--- src/rtl/demux_8_stream_if.sv ---
// ============================================================================
//  demux_8_stream_if
//  Bundle of the single input channel and eight output channels for
//  demux_8_stream. Build macro: DEMUX_8_STREAM_PKT_LOCK_EN adds last_i/last_o.
//  Revision: 1.0
// ============================================================================
`default_nettype none

interface demux_8_stream_if #(
    parameter int DATA_WIDTH = 8
);
    logic [DATA_WIDTH-1:0] data_i;
    logic [2:0]            select_i;
    logic                  valid_i;
    logic                  ready_o;
    logic [DATA_WIDTH-1:0] data_0_o;
    logic [DATA_WIDTH-1:0] data_1_o;
    logic [DATA_WIDTH-1:0] data_2_o;
    logic [DATA_WIDTH-1:0] data_3_o;
    logic [DATA_WIDTH-1:0] data_4_o;
    logic [DATA_WIDTH-1:0] data_5_o;
    logic [DATA_WIDTH-1:0] data_6_o;
    logic [DATA_WIDTH-1:0] data_7_o;
    logic [7:0]            valid_o;
    logic [7:0]            ready_i;
`ifdef DEMUX_8_STREAM_PKT_LOCK_EN
    logic                  last_i;
    logic [7:0]            last_o;
`endif

    // Environment side: producer plus the eight consumers.
    modport master (
        output data_i, select_i, valid_i, ready_i,
        input  ready_o, valid_o,
        input  data_0_o, data_1_o, data_2_o, data_3_o,
        input  data_4_o, data_5_o, data_6_o, data_7_o
`ifdef DEMUX_8_STREAM_PKT_LOCK_EN
        , output last_i, input last_o
`endif
    );

    // Demultiplexer side.
    modport slave (
        input  data_i, select_i, valid_i, ready_i,
        output ready_o, valid_o,
        output data_0_o, data_1_o, data_2_o, data_3_o,
        output data_4_o, data_5_o, data_6_o, data_7_o
`ifdef DEMUX_8_STREAM_PKT_LOCK_EN
        , input last_i, output last_o
`endif
    );
endinterface

`default_nettype wire

--- src/rtl/demux_8_stream.sv ---
// ============================================================================
//  demux_8_stream
//  1-to-8 valid/ready stream demux with one registered holding stage.
//  Build macro: DEMUX_8_STREAM_PKT_LOCK_EN enables packet-locked routing.
//  Revision: 1.0
// ============================================================================
`default_nettype none

module demux_8_stream #(
    parameter int DATA_WIDTH = 8
) (
    input  wire logic        clk_i,
    input  wire logic        rst_i,
    demux_8_stream_if.slave  bus
);
    logic [DATA_WIDTH-1:0] data_q, data_d;
    logic [2:0]            sel_q, sel_d;
    logic                  full_q, full_d;

    logic                  w_ready;
    logic                  w_accept;
    logic                  w_pop;
    logic [2:0]            w_route_sel;
    logic [7:0]            w_valid;
    logic [DATA_WIDTH-1:0] w_data_out [8];

`ifdef DEMUX_8_STREAM_PKT_LOCK_EN
    localparam logic [0:0] c_st_idle   = 1'b0;
    localparam logic [0:0] c_st_locked = 1'b1;

    logic [0:0] state_q, state_d;
    logic [2:0] lock_sel_q, lock_sel_d;
    logic       last_q, last_d;

    // Mid-packet beats ignore select_i and follow the first beat's channel.
    assign w_route_sel = (state_q == c_st_locked) ? lock_sel_q : bus.select_i;
`else
    assign w_route_sel = bus.select_i;
`endif

    // ready depends only on held state and the selected consumer, never on valid_i.
    assign w_pop     = full_q & bus.ready_i[sel_q];
    assign w_ready   = ~rst_i & (~full_q | bus.ready_i[sel_q]);
    assign w_accept  = bus.valid_i & w_ready;
    assign bus.ready_o = w_ready;

    always_comb begin
        data_d = data_q;
        sel_d  = sel_q;
        full_d = full_q;
`ifdef DEMUX_8_STREAM_PKT_LOCK_EN
        last_d     = last_q;
        state_d    = state_q;
        lock_sel_d = lock_sel_q;
`endif
        if (w_accept) begin
            data_d = bus.data_i;
            sel_d  = w_route_sel;
            full_d = 1'b1;
`ifdef DEMUX_8_STREAM_PKT_LOCK_EN
            last_d = bus.last_i;
            if (state_q == c_st_idle) begin
                if (!bus.last_i) begin
                    state_d    = c_st_locked;
                    lock_sel_d = bus.select_i;
                end
            end else if (bus.last_i) begin
                state_d = c_st_idle;
            end
`endif
        end else if (w_pop) begin
            full_d = 1'b0;
        end
    end

    always_ff @(posedge clk_i) begin
        if (rst_i) begin
            data_q <= '0;
            sel_q  <= '0;
            full_q <= 1'b0;
`ifdef DEMUX_8_STREAM_PKT_LOCK_EN
            last_q     <= 1'b0;
            state_q    <= c_st_idle;
            lock_sel_q <= '0;
`endif
        end else begin
            data_q <= data_d;
            sel_q  <= sel_d;
            full_q <= full_d;
`ifdef DEMUX_8_STREAM_PKT_LOCK_EN
            last_q     <= last_d;
            state_q    <= state_d;
            lock_sel_q <= lock_sel_d;
`endif
        end
    end

    generate
        for (genvar k = 0; k < 8; k++) begin : g_out
            assign w_valid[k]    = full_q & (sel_q == 3'(k));
            assign w_data_out[k] = w_valid[k] ? data_q : '0;
`ifdef DEMUX_8_STREAM_PKT_LOCK_EN
            assign bus.last_o[k] = w_valid[k] & last_q;
`endif
        end
    endgenerate

    assign bus.valid_o  = w_valid;
    assign bus.data_0_o = w_data_out[0];
    assign bus.data_1_o = w_data_out[1];
    assign bus.data_2_o = w_data_out[2];
    assign bus.data_3_o = w_data_out[3];
    assign bus.data_4_o = w_data_out[4];
    assign bus.data_5_o = w_data_out[5];
    assign bus.data_6_o = w_data_out[6];
    assign bus.data_7_o = w_data_out[7];
endmodule

`default_nettype wire

--- src/flat_wrapper.sv ---
// flat-port wrapper written by rule: the top's interface ports become plain ports
module demux_8_stream_flat 
#(
    parameter int DATA_WIDTH = 8
)
  (clk_i, rst_i, bus_data_i, bus_select_i, bus_valid_i, bus_ready_i, bus_ready_o, bus_valid_o, bus_data_0_o, bus_data_1_o, bus_data_2_o, bus_data_3_o, bus_data_4_o, bus_data_5_o, bus_data_6_o, bus_data_7_o);
  demux_8_stream_if #(.DATA_WIDTH(DATA_WIDTH)) bus_i ();
  input  wire logic clk_i;
  input  wire logic rst_i;
  input wire logic [$bits(bus_i.data_i)-1:0] bus_data_i;
  input wire logic [$bits(bus_i.select_i)-1:0] bus_select_i;
  input wire logic [$bits(bus_i.valid_i)-1:0] bus_valid_i;
  input wire logic [$bits(bus_i.ready_i)-1:0] bus_ready_i;
  output wire logic [$bits(bus_i.ready_o)-1:0] bus_ready_o;
  output wire logic [$bits(bus_i.valid_o)-1:0] bus_valid_o;
  output wire logic [$bits(bus_i.data_0_o)-1:0] bus_data_0_o;
  output wire logic [$bits(bus_i.data_1_o)-1:0] bus_data_1_o;
  output wire logic [$bits(bus_i.data_2_o)-1:0] bus_data_2_o;
  output wire logic [$bits(bus_i.data_3_o)-1:0] bus_data_3_o;
  output wire logic [$bits(bus_i.data_4_o)-1:0] bus_data_4_o;
  output wire logic [$bits(bus_i.data_5_o)-1:0] bus_data_5_o;
  output wire logic [$bits(bus_i.data_6_o)-1:0] bus_data_6_o;
  output wire logic [$bits(bus_i.data_7_o)-1:0] bus_data_7_o;
  assign bus_i.data_i = bus_data_i;
  assign bus_i.select_i = bus_select_i;
  assign bus_i.valid_i = bus_valid_i;
  assign bus_i.ready_i = bus_ready_i;
  assign bus_ready_o = bus_i.ready_o;
  assign bus_valid_o = bus_i.valid_o;
  assign bus_data_0_o = bus_i.data_0_o;
  assign bus_data_1_o = bus_i.data_1_o;
  assign bus_data_2_o = bus_i.data_2_o;
  assign bus_data_3_o = bus_i.data_3_o;
  assign bus_data_4_o = bus_i.data_4_o;
  assign bus_data_5_o = bus_i.data_5_o;
  assign bus_data_6_o = bus_i.data_6_o;
  assign bus_data_7_o = bus_i.data_7_o;
  demux_8_stream #(.DATA_WIDTH(DATA_WIDTH)) u_core (.clk_i(clk_i), .rst_i(rst_i), .bus(bus_i));
endmodule
--- config.mk ---
export PLATFORM = ihp-sg13g2
export DESIGN_NAME = demux_8_stream_flat
export DESIGN_NICKNAME = d
export VERILOG_FILES = /design/src/rtl/demux_8_stream_if.sv /design/src/rtl/demux_8_stream.sv /design/src/flat_wrapper.sv
export SDC_FILE = /design/constraint.sdc
export NUM_CORES = 1
export LEC_CHECK = 0
export BUFFER_PORTS_ARGS = -buffer_cell sg13g2_buf_2
export CAP_MARGIN = 10
export CORE_MARGIN = 30
export CORE_UTILIZATION = 45
export CTS_CLUSTER_DIAMETER = 60
export CTS_CLUSTER_SIZE = 4
export DETAILED_ROUTE_END_ITERATION = 10
export GPL_TIMING_DRIVEN = 0
export PLACE_DENSITY = 0.92
export SLEW_MARGIN = 20
export SYNTH_ARGS = -nofsm -noshare
export SYNTH_HDL_FRONTEND = slang
export SYNTH_SLANG_ARGS = --single-unit
--- constraint.sdc ---
create_clock -name clk_i -period 1.1 [get_ports clk_i]
set_input_delay 0.055 -clock clk_i [delete_from_list [all_inputs] [get_ports clk_i]]
set_output_delay 0.055 -clock clk_i [all_outputs]
set_load 0.01 [all_outputs]
--- ihp-sg13g2_excerpts/config.mk ---
# Some lines of ihp-sg13g2/config.mk
# A value set with ?= is a default, which the design's own settings replace.
export DONT_USE_CELLS += \
sg13g2_lgcp_1 \
sg13g2_sighold \
sg13g2_slgcp_1 \
sg13g2_dfrbp_2
export IO_PLACER_V ?= Metal2
export IO_PLACER_H ?= Metal3
export MIN_ROUTING_LAYER    ?= Metal2
export MAX_ROUTING_LAYER    ?= Metal5
--- ihp-sg13g2_excerpts/tech.lef ---
# Some lines of ihp-sg13g2/lef/sg13g2_tech.lef
LAYER Metal2
  TYPE ROUTING ;
  DIRECTION VERTICAL ;
  PITCH 0.48 ;
  WIDTH 0.20 ;
END Metal2
LAYER Metal3
  TYPE ROUTING ;
  DIRECTION HORIZONTAL ;
  PITCH 0.42 ;
  WIDTH 0.20 ;
END Metal3
LAYER Metal4
  TYPE ROUTING ;
  DIRECTION VERTICAL ;
  PITCH 0.48 ;
  WIDTH 0.20 ;
END Metal4
LAYER Metal5
  TYPE ROUTING ;
  DIRECTION HORIZONTAL ;
  PITCH 0.42 ;
  WIDTH 0.20 ;
END Metal5
# Some lines of ihp-sg13g2/lef/sg13g2_stdcell.lef
SITE CoreSite
  CLASS CORE ;
  SIZE 0.48 BY 3.78 ;
END CoreSite
--- ihp-sg13g2_excerpts/setRC.tcl ---
# Some lines of ihp-sg13g2/setRC.tcl
# kohm/um and pF/um, for estimates until the routed wires are extracted.
set_layer_rc -layer Metal2 -resistance 2.53519E-03 -capacitance 1.69121E-04
set_layer_rc -layer Metal3 -resistance 1.54329E-03 -capacitance 1.82832E-04
set_layer_rc -layer Metal4 -resistance 6.31424E-04 -capacitance 1.66454E-04
set_layer_rc -layer Metal5 -resistance 6.84051E-04 -capacitance 8.57431E-05
set_wire_rc -signal -resistance 2.07259E-03 -capacitance 1.73072E-04
set_wire_rc -clock -resistance 2.48603E-03 -capacitance 1.44812E-04
--- ihp-sg13g2_excerpts/cells.lib ---
/* Parts of the Liberty data used for synthesis and timing (excerpt, values as in the source). It
   holds, for a selection of cell families, the type with the most instances after synthesis of run
   1. It also covers part of the worst setup path after layout of run 1. Some of that path's arcs
   have their delay table, with only the index points near the path's slews and loads. Where several
   tables fit an arc's edges, the slowest sets its delay; tables that set no delay on this path are
   left out. Further tables are examples, with their first few index points only. Other cells,
   attributes and tables are omitted. */
/* ihp-sg13g2/lib/sg13g2_stdcell_typ_1p20V_25C.lib */
library (sg13g2_stdcell_typ_1p20V_25C) {
  delay_model : table_lookup;
  capacitive_load_unit (1,pf);
  leakage_power_unit : "1pW";
  time_unit : "1ns";
  voltage_unit : "1V";
  nom_temperature : 25;
  nom_voltage : 1.2;
  operating_conditions (sg13g2_stdcell_typ_1p20V_25C) {
    process : 1;
    temperature : 25;
    voltage : 1.2;
  }
  power_lut_template (POWER_7x7ds1) {
    variable_1 : input_transition_time;
    variable_2 : total_output_net_capacitance;
  }
  lu_table_template (TIMING_DELAY_7x7ds1) {
    variable_1 : input_net_transition;
    variable_2 : total_output_net_capacitance;
  }
  cell (sg13g2_and2_1) {
    area : 9.072;
    cell_leakage_power : 137.61;
    pin (X) {
      direction : "output";
      function : "(A*B)";
      timing () {
        related_pin : "B";
        timing_sense : positive_unate;
        timing_type : combinational;
        cell_fall (TIMING_DELAY_7x7ds1) {
          index_1 ("0.0186, 0.0966, 0.174");
          index_2 ("0.001, 0.0234");
          values ( \
            "0.0614448, 0.117965", \
            "0.0973659, 0.155017", \
            "0.120862, 0.179861" \
          );
        }
      }
      internal_power () {
        related_pin : "B";
        rise_power (POWER_7x7ds1) {
          index_1 ("0.0186, 0.0966, 0.174");
          index_2 ("0.001, 0.0234, 0.039");
          values ( \
            "0.00794628, 0.00835555, 0.00835794", \
            "0.00769558, 0.00806195, 0.00815991", \
            "0.00764991, 0.00795531, 0.00799066" \
          );
        }
      }
    }
    pin (A) {
      direction : "input";
      capacitance : 0.00254256;
      rise_capacitance : 0.00254437;
      fall_capacitance : 0.00254074;
    }
    pin (B) {
      direction : "input";
      capacitance : 0.00253612;
      rise_capacitance : 0.0025895;
      fall_capacitance : 0.00248274;
    }
  }
  cell (sg13g2_buf_1) {
    area : 7.2576;
    cell_leakage_power : 110.317;
    pin (X) {
      direction : "output";
      function : "A";
    }
    pin (A) {
      direction : "input";
      capacitance : 0.00226339;
      rise_capacitance : 0.00229273;
      fall_capacitance : 0.00223405;
    }
  }
  cell (sg13g2_buf_2) {
    area : 9.072;
    pin (X) {
      direction : "output";
      function : "A";
      timing () {
        related_pin : "A";
        timing_sense : positive_unate;
        timing_type : combinational;
        cell_fall (TIMING_DELAY_7x7ds1) {
          index_1 ("0.0186, 0.0966");
          index_2 ("0.001, 0.0468, 0.078");
          values ( \
            "0.0610477, 0.122568, 0.157706", \
            "0.0973287, 0.160149, 0.195372" \
          );
        }
      }
    }
    pin (A) {
      direction : "input";
      capacitance : 0.00261926;
      rise_capacitance : 0.002663;
      fall_capacitance : 0.00257552;
    }
  }
  cell (sg13g2_buf_8) {
    area : 23.5872;
    pin (X) {
      direction : "output";
      function : "A";
      timing () {
        related_pin : "A";
        timing_sense : positive_unate;
        timing_type : combinational;
        cell_fall (TIMING_DELAY_7x7ds1) {
          index_1 ("0.0186, 0.0966, 0.174");
          index_2 ("0.001, 0.1872");
          values ( \
            "0.0630408, 0.128584", \
            "0.100198, 0.166951", \
            "0.124937, 0.193854" \
          );
        }
      }
    }
    pin (A) {
      direction : "input";
      capacitance : 0.00856578;
      rise_capacitance : 0.00870885;
      fall_capacitance : 0.00842272;
    }
  }
  cell (sg13g2_dfrbpq_2) {
    area : 50.8032;
    pin (Q) {
      direction : "output";
      function : "IQ";
      timing () {
        related_pin : "CLK";
        timing_sense : non_unate;
        timing_type : rising_edge;
        cell_rise (TIMING_DELAY_7x7ds1) {
          index_1 ("0.0186, 0.0966");
          index_2 ("0.001, 0.0468");
          values ( \
            "0.167479, 0.239245", \
            "0.205028, 0.276785" \
          );
        }
      }
    }
    pin (CLK) {
      direction : "input";
      capacitance : 0.00277906;
      rise_capacitance : 0.00297907;
      fall_capacitance : 0.00254571;
    }
    pin (D) {
      direction : "input";
      capacitance : 0.00142328;
      rise_capacitance : 0.00141333;
      fall_capacitance : 0.00143324;
    }
    pin (RESET_B) {
      direction : "input";
      capacitance : 0.00513072;
      rise_capacitance : 0.00514108;
      fall_capacitance : 0.00512209;
    }
    ff (IQ,IQN) {
      clear : "RESET_B'";
      clocked_on : "CLK";
      next_state : "D";
    }
  }
  cell (sg13g2_mux2_1) {
    area : 18.144;
    pin (X) {
      direction : "output";
      function : "(!S*A0)+(S*A1)";
      timing () {
        related_pin : "A1";
        timing_sense : positive_unate;
        timing_type : combinational;
        cell_fall (TIMING_DELAY_7x7ds1) {
          index_1 ("0.0186, 0.0966");
          index_2 ("0.001, 0.0234, 0.039");
          values ( \
            "0.0969935, 0.171768, 0.209285", \
            "0.128675, 0.204437, 0.242149" \
          );
        }
      }
    }
    pin (A0) {
      direction : "input";
      capacitance : 0.00278055;
      rise_capacitance : 0.00282301;
      fall_capacitance : 0.00273808;
    }
    pin (A1) {
      direction : "input";
      capacitance : 0.00288461;
      rise_capacitance : 0.0029269;
      fall_capacitance : 0.00284232;
    }
    pin (S) {
      direction : "input";
      capacitance : 0.00505031;
      rise_capacitance : 0.00509659;
      fall_capacitance : 0.00500403;
    }
  }
  cell (sg13g2_mux4_1) {
    area : 38.1024;
    pin (X) {
      direction : "output";
      function : "(A0*(!S0*!S1))+(A1*(S0*!S1))+(A2*(!S0*S1))+(A3*(S0*S1))";
      timing () {
        related_pin : "S0";
        timing_sense : negative_unate;
        timing_type : combinational;
        when : "(A2 * !A3 * S1)";
        cell_fall (TIMING_DELAY_7x7ds1) {
          index_1 ("0.0186, 0.0966, 0.174");
          index_2 ("0.001, 0.0234");
          values ( \
            "0.194835, 0.275779", \
            "0.234428, 0.315231", \
            "0.259685, 0.3404" \
          );
        }
      }
    }
    pin (A0) {
      direction : "input";
      capacitance : 0.0027824;
      rise_capacitance : 0.00282588;
      fall_capacitance : 0.00273892;
    }
    pin (A1) {
      direction : "input";
      capacitance : 0.00275974;
      rise_capacitance : 0.00280055;
      fall_capacitance : 0.00271894;
    }
    pin (A2) {
      direction : "input";
      capacitance : 0.00278105;
      rise_capacitance : 0.0028228;
      fall_capacitance : 0.0027393;
    }
    pin (A3) {
      direction : "input";
      capacitance : 0.00284281;
      rise_capacitance : 0.00288339;
      fall_capacitance : 0.00280222;
    }
    pin (S0) {
      direction : "input";
      capacitance : 0.00824878;
      rise_capacitance : 0.00983066;
      fall_capacitance : 0.0066669;
    }
    pin (S1) {
      direction : "input";
      capacitance : 0.00501805;
      rise_capacitance : 0.0050733;
      fall_capacitance : 0.0049628;
    }
  }
  cell (sg13g2_nand2b_1) {
    area : 9.072;
    pin (Y) {
      direction : "output";
      function : "!(!A_N*B)";
      timing () {
        related_pin : "A_N";
        timing_sense : positive_unate;
        timing_type : combinational;
        cell_fall (TIMING_DELAY_7x7ds1) {
          index_1 ("0.0186, 0.0966");
          index_2 ("0.001, 0.0234, 0.039");
          values ( \
            "0.0626503, 0.158686, 0.222765", \
            "0.0948581, 0.191487, 0.25572" \
          );
        }
      }
    }
    pin (A_N) {
      direction : "input";
      capacitance : 0.00224218;
      rise_capacitance : 0.0022721;
      fall_capacitance : 0.00221226;
    }
    pin (B) {
      direction : "input";
      capacitance : 0.00302537;
      rise_capacitance : 0.00314371;
      fall_capacitance : 0.00290704;
    }
  }
  cell (sg13g2_nand4_1) {
    area : 10.8864;
    cell_leakage_power : 91.5718;
    pin (Y) {
      direction : "output";
      function : "!(A*B*C*D)";
    }
    pin (A) {
      direction : "input";
      capacitance : 0.00287103;
      rise_capacitance : 0.00290247;
      fall_capacitance : 0.00283958;
    }
    pin (B) {
      direction : "input";
      capacitance : 0.00301034;
      rise_capacitance : 0.00310698;
      fall_capacitance : 0.00291369;
    }
    pin (C) {
      direction : "input";
      capacitance : 0.00302907;
      rise_capacitance : 0.00313842;
      fall_capacitance : 0.00291972;
    }
    pin (D) {
      direction : "input";
      capacitance : 0.00299934;
      rise_capacitance : 0.00312127;
      fall_capacitance : 0.00287742;
    }
  }
}
Yosys cells after proc, flatten, opt, wreduce, memory -nomap -nowiden:

Cells that the tools add are included.

* reduce and logical (&&, ||, !) cells: 2
* order comparisons: 1
* eq/ne operators: 7
* muxes and demuxes: 12
* bitwise logic cells: 14

Operator list (count)
* $mux W8: 8
* $eq A3 B3 Y1 const B: 4
* $and A1 B1 Y1: 11
* $eq A3 B2 Y1 const B: 2
* $lt A3 B4 Y1 const B: 1
* $bmux W1 S3: 1
* $eq A3 B1 Y1 const B: 1
* $logic_not A3 Y1: 1
* $mux W1: 3
* $not A1 Y1: 2
* $reduce_bool A2 Y1: 1
* $or A1 B1 Y1: 1

* register bits: 12
* output and inout bits: 73
* bits of input ports: 22
* word-level logic and storage cells: 39

Depth between registers and ports, before layout:

Gate-level depths: netlist of run 1.

* depth after elaboration: 6
* gate-level depth with buffers: 6
* mapped depth without buffers: 4

Least setup slack after synthesis of run 1:

OpenSTA, ideal clock, no wires.

* path kind: register to register
* start: register u_core.sel_q[0]
* end: register u_core.data_q[0]
* stages on the path, launching flop included: 7
* arrival: 885 ps
* period minus slack after synthesis: 1007 ps
* setup time: 122 ps
* path buffers: 2
* setup slack: 93 ps
* path through: dfrbpq_1 -> buf_8 -> mux4_1 -> mux2_1 -> buf_4 -> or3_1 -> nand4_1

* word-level cells in the longest chain between the ends: 5

Ends and longest elaborated chain
* from (decl): line demux_8_stream.sv:17 `logic [2:0] sel_q, sel_d;`
* from (signal assigned): line demux_8_stream.sv:88 `sel_q <= sel_d;`
* $bmux W1 S3: line demux_8_stream.sv:43 `assign w_ready = ~rst_i & (~full_q | bus.ready_i[sel_q]);`
* $mux W1 (not written as such): line demux_8_stream.sv:43
* $or A1 B1 Y1: line demux_8_stream.sv:43
* $and A1 B1 Y1: line demux_8_stream.sv:43
* $and A1 B1 Y1: line demux_8_stream.sv:44 `assign w_accept = bus.valid_i & w_ready;`
* to (signal assigned): line demux_8_stream.sv:87 `data_q <= data_d;`
* to (decl): line demux_8_stream.sv:16 `logic [DATA_WIDTH-1:0] data_q, data_d;`

No other way between the ends. The select of a mux whose other input is x is not followed.
A chain may end at the register's enable or synchronous reset.

Worst setup path in the final report of run 1:

* start: register u_core.sel_q[0]
* end: output bus_ready_o

* word-level cells in the longest chain between the ends: 4

Ends and longest elaborated chain
* $bmux W1 S3: line demux_8_stream.sv:43
* $mux W1 (not written as such): line demux_8_stream.sv:43
* $or A1 B1 Y1: line demux_8_stream.sv:43
* $and A1 B1 Y1: line demux_8_stream.sv:43
* to (decl): line flat_wrapper.sv:14 `output wire logic [$bits(bus_i.ready_o)-1:0] bus_ready_o;`

No other way between the ends. The select of a mux whose other input is x is not followed.

The excerpt's cells in the synthesized netlist of run 1:

Instances and area
* and2_1: count 65, area of all instances 589.7 um^2
* nand4_1: count 20, area of all instances 217.7 um^2
* buf_1: count 15, area of all instances 108.9 um^2
* nand2b_1: count 4, area of all instances 36.3 um^2
* mux4_1: count 2, area of all instances 76.2 um^2
* buf_8: count 1, area of all instances 23.6 um^2
* mux2_1: count 1, area of all instances 18.1 um^2
* buf_2: count 1, area of all instances 9.1 um^2
* types not in the excerpt (13): count 74, area of all instances 1201.1 um^2
* all cells: count 183, area of all instances 2280.7 um^2

Worst setup path after layout of run 1, arc by arc:

Extracted parasitics: loads include the wires, and delays are computed at the effective capacitance, not at the whole load.

* path kind: register to output
* launch clock arrival: 0.1737 ns

Arc by arc
* dfrbpq_2: arc CLK to Q, edges rise to rise, input wire delay 0.0000 ns, input transition 0.0466 ns, fanout 4, output load 0.0290 pF, cell delay 0.2247 ns, arrival at the output 0.3984 ns
* mux4_1: arc S0 to X, edges rise to fall, input wire delay 0.0002 ns, input transition 0.0700 ns, fanout 2, output load 0.0088 pF, cell delay 0.2490 ns, arrival at the output 0.6476 ns
* mux2_1: arc A1 to X, edges fall to fall, input wire delay 0.0001 ns, input transition 0.0545 ns, fanout 2, output load 0.0158 pF, cell delay 0.1613 ns, arrival at the output 0.8090 ns
* buf_8: arc A to X, edges fall to fall, input wire delay 0.0002 ns, input transition 0.0727 ns, fanout 2, output load 0.0245 pF, cell delay 0.0971 ns, arrival at the output 0.9063 ns
* buf_16: arc A to X, edges fall to fall, input wire delay 0.0003 ns, input transition 0.0261 ns, fanout 2, output load 0.0110 pF, cell delay 0.0684 ns, arrival at the output 0.9750 ns
* nand2b_1: arc A_N to Y, edges fall to fall, input wire delay 0.0002 ns, input transition 0.0184 ns, fanout 2, output load 0.0074 pF, cell delay 0.0899 ns, arrival at the output 1.0651 ns
* and2_1: arc B to X, edges fall to fall, input wire delay 0.0001 ns, input transition 0.0675 ns, fanout 1, output load 0.0049 pF, cell delay 0.0940 ns, arrival at the output 1.1591 ns
* buf_2: arc A to X, edges fall to fall, input wire delay 0.0000 ns, input transition 0.0284 ns, fanout 1, output load 0.0128 pF, cell delay 0.0814 ns, arrival at the output 1.2405 ns

* arrival: 1.2407 ns
* data required time: 1.0450 ns
* setup slack: -0.1957 ns

==> results_dict.tcl, run 1 <==
set metrics [dict create \
    drive_above_1_share 0.376 \
    tap_cells 0 \
    worstHoldPathType "input port to flip-flop" \
    synth_warnings 1 \
    power_mw 1.40 \
    insertion_delay_ns 0.17 \
    drtIter0Drc 234 \
    core_area_um2 4800 \
    cts-root-buf "buf_4" \
    cellPowerDensity_nw_per_um2 366 \
    synth.most_common_cell "and2_1" \
    synth_top_area_cell "and2_1" \
    crit_type "flip-flop to output pin" \
    setup_violations 62 \
    grt_usage 0.0764 \
    ios 95 \
    antenna_found_initial 0 \
    cp-start-kind "flip-flop" \
    clock_skew_ns 0.00273 \
    remaining_drc_errors 0 \
    crit_path_end_kind "output pin" \
    grt_first_pass_wirelength_mm 14.6 \
    area_growth_syn_to_layout_pct 67.8 \
    initial_core_util 0.475 \
    ys_types 21 \
    cts_tree "built" \
    clockBufferDepth 2 \
    fp.dieW_um 131 \
    drv_slew 0 \
    rsz0062_at_grt "true" \
    fin_ws_ns -0.196 \
    worst_slew_pin_slew_ns 0.193 \
    postSynthCellCount 183 \
    cts_sinks 12 \
    status "finished with violations" \
    num_vias 2024 \
    rows 18 \
    grt_max_degree 9 \
    grt_pass1_vias 1817 \
    ir_worst_vdd_v 0.00390 \
    dieHeight_um 131 \
    seq_area_um2 595 \
    post-place-ws_ns -0.394 \
    fin_nets 359 \
    fin_crit_ns 1.30 \
    syn_area_um2 2280 \
    cp_max_fo 4 \
    hpwlAfterDp_mm 7.81 \
    numCtsBuffers 3 \
    leakagePower_nw 99.1 \
    yosys.area.top_type_share 0.259 \
    dieArea_um2 17200 \
    via_per_inst 6.04 \
    grt-ovfl-total 0 \
    crit_arrival_ns 1.24 \
    synthTopCellsByArea "and2_1 (26%), dfrbpq_1 (26%), nand4_1 (9.5%)" \
    wire_per_inst_um 32.0 \
    dr.pass1.iters 4 \
    max_cap_violations 0 \
    hold_viol 0 \
    fmax_mhz 772 \
    fillCellCount 191 \
    seq_area_frac_synth 0.258 \
    violations "negative setup slack" \
    antenna_cells 0 \
    totalWireLength_mm 10.7 \
    antenna_left 0 \
    slew_headroom 0.923 \
    drv_fanout 0 \
    critPathRequiredTime_ns 1.04 \
    clk_pin_slew_worst_paths_ns 0.05 \
    synth_flop_cell "dfrbpq_1" \
    ys_ff_latch 12 \
    whs_ns 0.111 \
    fin_crit_sh 1.18 \
    multi_input_area_um2 1540 \
    syn_avg_cell_area_um2 12.5 \
    synth_common_cells "and2_1 (65), nand4_1 (20), buf_1 (15)" \
    io_buffers 94 \
    gp_congestion 0.628 \
    holdBufCountCts 0 \
    h-tree-depth 1 \
]
layout by cell type, fill, tap and decap left out:
| master | netlist | routed |
|---|---|---|
| a21oi_2 | 0 | 1 |
| and2_1 | 65 | 65 |
| buf_1 | 15 | 49 |
| buf_16 | 0 | 2 |
| buf_2 | 1 | 95 |
| buf_4 | 2 | 5 |
| buf_8 | 1 | 9 |
| dfrbpq_1 | 12 | 8 |
| dfrbpq_2 | 0 | 4 |
| inv_1 | 2 | 2 |
| mux2_1 | 1 | 1 |
| mux4_1 | 2 | 2 |
| nand2_1 | 12 | 11 |
| nand2_2 | 0 | 1 |
| nand2b_1 | 4 | 3 |
| nand2b_2 | 0 | 1 |
| nand3_1 | 10 | 10 |
| nand3b_1 | 10 | 10 |
| nand4_1 | 20 | 20 |
| nor2_1 | 10 | 4 |
| nor2_2 | 0 | 6 |
| nor3_1 | 1 | 1 |
| nor3_2 | 2 | 2 |
| nor4_1 | 1 | 1 |
| or3_1 | 10 | 10 |
| tiehi | 1 | 12 |
worst paths after layout:
kind	start	to	slack [ns]	cells after the start
setup reg to reg	u_core.sel_q[0]$_SDFFE_PP0P_	u_core.data_q[1]$_SDFFE_PP0P_	-0.17	7
setup / recovery	u_core.sel_q[0]$_SDFFE_PP0P_	bus_ready_o	-0.20	7
hold reg to reg	u_core.sel_q[2]$_SDFFE_PP0P_	u_core.sel_q[2]$_SDFFE_PP0P_	0.40	2
hold / removal	bus_data_i[2]	u_core.data_q[2]$_SDFFE_PP0P_	0.11	3
kinds of logic after synthesis:
| family | synth area share |
|---|---|
| AND/OR/NAND/NOR | 0.614 |
| AO/OA/AOI/OAI | 0.00398 |
| flip-flops | 0.258 |
| other | 0.00318 |
| multiplexers | 0.0414 |
| buffers and inverters | 0.0796 |
through the flow:
step | setup TNS (ns) | cell area [um2] | instances | util
after detailed placement | -4.65 | 3420 | 316 | 0.712
after floorplan | 0 | 2360 | 194 | -
after global routing | -7.49 | 3830 | 335 | 0.797
final | -4.37 | 3830 | 335 | 0.797
after CTS | -5.50 | 3810 | 333 | 0.793
after global placement | 0 | 3210 | 288 | 0.669
worst max-delay path: stages (launching register included):
cell      delay, ns
dfrbpq_2       0.22
mux4_1         0.25
mux2_1         0.16
buf_8          0.10
buf_16         0.07
nand2b_1       0.09
and2_1         0.09
buf_2          0.08
report_power, final:
| group | total [mW] | switching [mW] | internal (mW) |
|---|---|---|---|
| Clock | 0.196 | 0.0955 | 0.100 |
| Combinational | 0.531 | 0.268 | 0.263 |
| Sequential | 0.674 | 0.0204 | 0.653 |
| Total | 1.40 | 0.384 | 1.02 |
final cells by class:
type	instances	share of cell area
plain buffers	17	0.0384
multi-input cells	149	0.403
repair buffers	140	0.367
inverters	2	0.00284
tie cells	12	0.0228
flip-flops and latches	12	0.156
clock buffers	3	0.0114
per-layer routing:
| layer | track usage | vias up | wire length, um | share of wire |
|---|---|---|---|---|
| Metal1 | - | 918 | - | - |
| Metal2 | 0.181 | 979 | 4770 | 0.45 |
| Metal3 | 0.130 | 123 | 5210 | 0.49 |
| Metal4 | 0 | 4 | 697 | 0.065 |
| Metal5 | 0 | - | 35 | 0.0033 |
flip-flops by register name, summed over array words and instances (netlist names):
signal         flops
u_core.data_q      8
u_core.sel_q       3
u_core.full_q      1
repair_timing:
action | 4_1_cts | 5_1_grt
setup buffers | 16 | 5
pin swaps | 4 | 3
endpoints found under the setup margin | 78 | 79
resized for setup | 43 | 7
No activity file was read; power rests on OpenSTA's default activity.
==> run 2: changes to the inputs <==
--- a/config.mk
+++ b/config.mk
@@ -7,13 +7,15 @@
 export LEC_CHECK = 0
 export BUFFER_PORTS_ARGS = -buffer_cell sg13g2_buf_2
 export CAP_MARGIN = 10
+export CELL_PAD_IN_SITES_DETAIL_PLACEMENT = 0
+export CELL_PAD_IN_SITES_GLOBAL_PLACEMENT = 1
 export CORE_MARGIN = 30
-export CORE_UTILIZATION = 45
+export CORE_UTILIZATION = 31
 export CTS_CLUSTER_DIAMETER = 60
 export CTS_CLUSTER_SIZE = 4
 export DETAILED_ROUTE_END_ITERATION = 10
 export GPL_TIMING_DRIVEN = 0
-export PLACE_DENSITY = 0.92
+export PLACE_DENSITY = 0.91
 export SLEW_MARGIN = 20
 export SYNTH_ARGS = -nofsm -noshare
 export SYNTH_HDL_FRONTEND = slang
==> results_dict.tcl, run 2 (synthesized netlist as in run 1, its figures left out) <==
set metrics [dict create \
    postLayoutCoreUtil 0.555 \
    ir_worst_vdd_v 0.00453 \
    antenna_left 0 \
    worstHoldEndpoint "u_core.data_q[1]$_SDFFE_PP0P_" \
    crit_type "flip-flop to output pin" \
    regMostFlops "u_core.data_q" \
    grt_max_degree 9 \
    metal2Wirelength_mm 4.99 \
    core_area_um2 7110 \
    rsz0062_at_grt "true" \
    fmax_mhz 739 \
    cts-root-buf "buf_4" \
    worstHoldPathType "input port to flip-flop" \
    fin_crit_sh 1.23 \
    worst_slew_pin_slew_ns 0.204 \
    dr.pass1.iters 4 \
    worstHoldPathCells 3 \
    post-place-ws_ns -0.368 \
    timing.rr.start "u_core.sel_q[0]$_SDFFE_PP0P_" \
    hold_viol 0 \
    insertion_delay_ns 0.17 \
    cp_num_buf_inv 4 \
    power_mw 1.44 \
    clock_skew_ns 0.00425 \
    mostFrequentLayoutCell "buf_2" \
    reg_top3 "u_core.data_q x8, u_core.sel_q x3, u_core.full_q x1" \
    antenna_cells 0 \
    numCtsBuffers 3 \
    hpwlAfterDp_mm 7.65 \
    grt-ovfl-total 0 \
    pwr-share-clk 0.138 \
    grt_first_pass_wirelength_mm 13.2 \
    h-tree-depth 1 \
    max_cap_violations 0 \
    clk_pin_slew_worst_paths_ns 0.05 \
    antenna_found_initial 0 \
    drv_fanout 0 \
    critical-path-top-delay-family "multiplexers" \
    metal4_length_um 47 \
    io_buffers 94 \
    critPathRequiredTime_ns 1.04 \
    regToRegSetupSlack_ns -0.21 \
    power_frac_comb 0.402 \
    via_per_inst 5.33 \
    timing.rr.end "u_core.data_q[7]$_SDFFE_PP0P_" \
    wire_per_inst_um 29.1 \
    cp_slowest_stage_delay_ns 0.24 \
    fin_nets 361 \
    crit_top_cell "buf_8" \
    worstPathCellList "buf_8 -> mux4_1 -> mux2_2 -> buf_8 -> buf_16 -> nand2b_1 -> and2_1 -> buf_2" \
    num_vias 1795 \
    ios 95 \
    fin_crit_ns 1.35 \
    fp.dieW_um 146 \
    grt_pass1_vias 1751 \
    seqPwrFrac 0.459 \
    dieHeight_um 146 \
    cts_tree "built" \
    leakagePower_nw 229 \
    cp_max_fo 2 \
    p_sw_uw 382 \
    drv_slew 0 \
    area_growth_syn_to_layout_pct 72.8 \
    dieArea_um2 21300 \
    holdBufCountCts 0 \
    cp_slowest_cell "mux4_1" \
    cp-start-kind "flip-flop" \
    clockBufferDepth 2 \
    cts_sinks 12 \
    rows 22 \
    status "finished with violations" \
    min-delay-start "bus_data_i[1]" \
    violations "negative setup slack" \
    cellPowerDensity_nw_per_um2 366 \
    drtIter0Drc 77 \
    p_int_mw 1.06 \
    setup_violations 76 \
    largest_reg_flops 8 \
    gp_congestion 0.608 \
    tap_cells 0 \
    drive_above_1_share 0.380 \
    totalWireLength_mm 9.81 \
    critPathLaunch "u_core.sel_q[0]$_SDFFE_PP0P_" \
    initial_core_util 0.321 \
    fin_ws_ns -0.254 \
    crit_arrival_ns 1.30 \
    grt_usage 0.0562 \
    slew_headroom 0.918 \
    wl_metal3_mm 4.77 \
    remaining_drc_errors 0 \
    layout_common_cells "buf_2 (93), and2_1 (65), buf_1 (47)" \
    netSwitchingFraction 0.265 \
    worst_r2r_path_depth 9 \
    crit_path_end_kind "output pin" \
]
run 2: routing by layer:
layer	part of all wire	global-route usage
Metal2	0.51	0.127
Metal3	0.49	0.0999
Metal4	0.0048	0
Metal5	0	0
run 2: through the flow:
step	instances	area [um2]	hold slack, ns	setup TNS (ns)
after global routing	337	3940	0.103	-9.26
after global placement	288	3210	0.288	-0.0160
after CTS	326	3650	0.110	-8.04
after detailed placement	316	3420	0.296	-3.91
after floorplan	194	2360	0.208	0
final	337	3940	0.0960	-5.05
run 2: final cells by class:
class,count,area [um2]
fill,416,3160
sequential,12,590
multi-input combinational,149,1540
inverter,2,10.9
timing repair buffer,141,1500
buffer,18,165
tie,12,87.1
clock buffer,3,43.5
run 2: worst min-delay path, cell delays in order:
cell and delay, ns:
buf_2 0.06, nand4_1 0.04, nand4_1 0.07
run 2: power by group through the flow:
stage               Sequential, mW  Combinational (mW)  Clock (mW)
detailed placement           0.666               0.398           0
floorplan                    0.664               0.236           0
global route                 0.664               0.614       0.211
CTS                          0.662               0.500       0.197
global placement             0.665               0.354           0
finish                       0.662               0.580       0.200
run 2: how the worst max path moves through the flow:
stage / to / cells after the start
global route: bus_ready_o / 8
CTS: bus_ready_o / 8
floorplan: u_core.data_q[0]$_SDFFE_PP0P_ / 6
detailed placement: bus_ready_o / 9
finish: bus_ready_o / 8
global placement: bus_ready_o / 7
run 2: repair_timing:
| action | in CTS | in global routing |
|---|---|---|
| pin swaps | 8 | 12 |
| setup buffers | 8 | 13 |
| resized for setup | 27 | 33 |
| endpoints found under the setup margin | 78 | 79 |
| endpoints found under the hold margin | 0 | 0 |
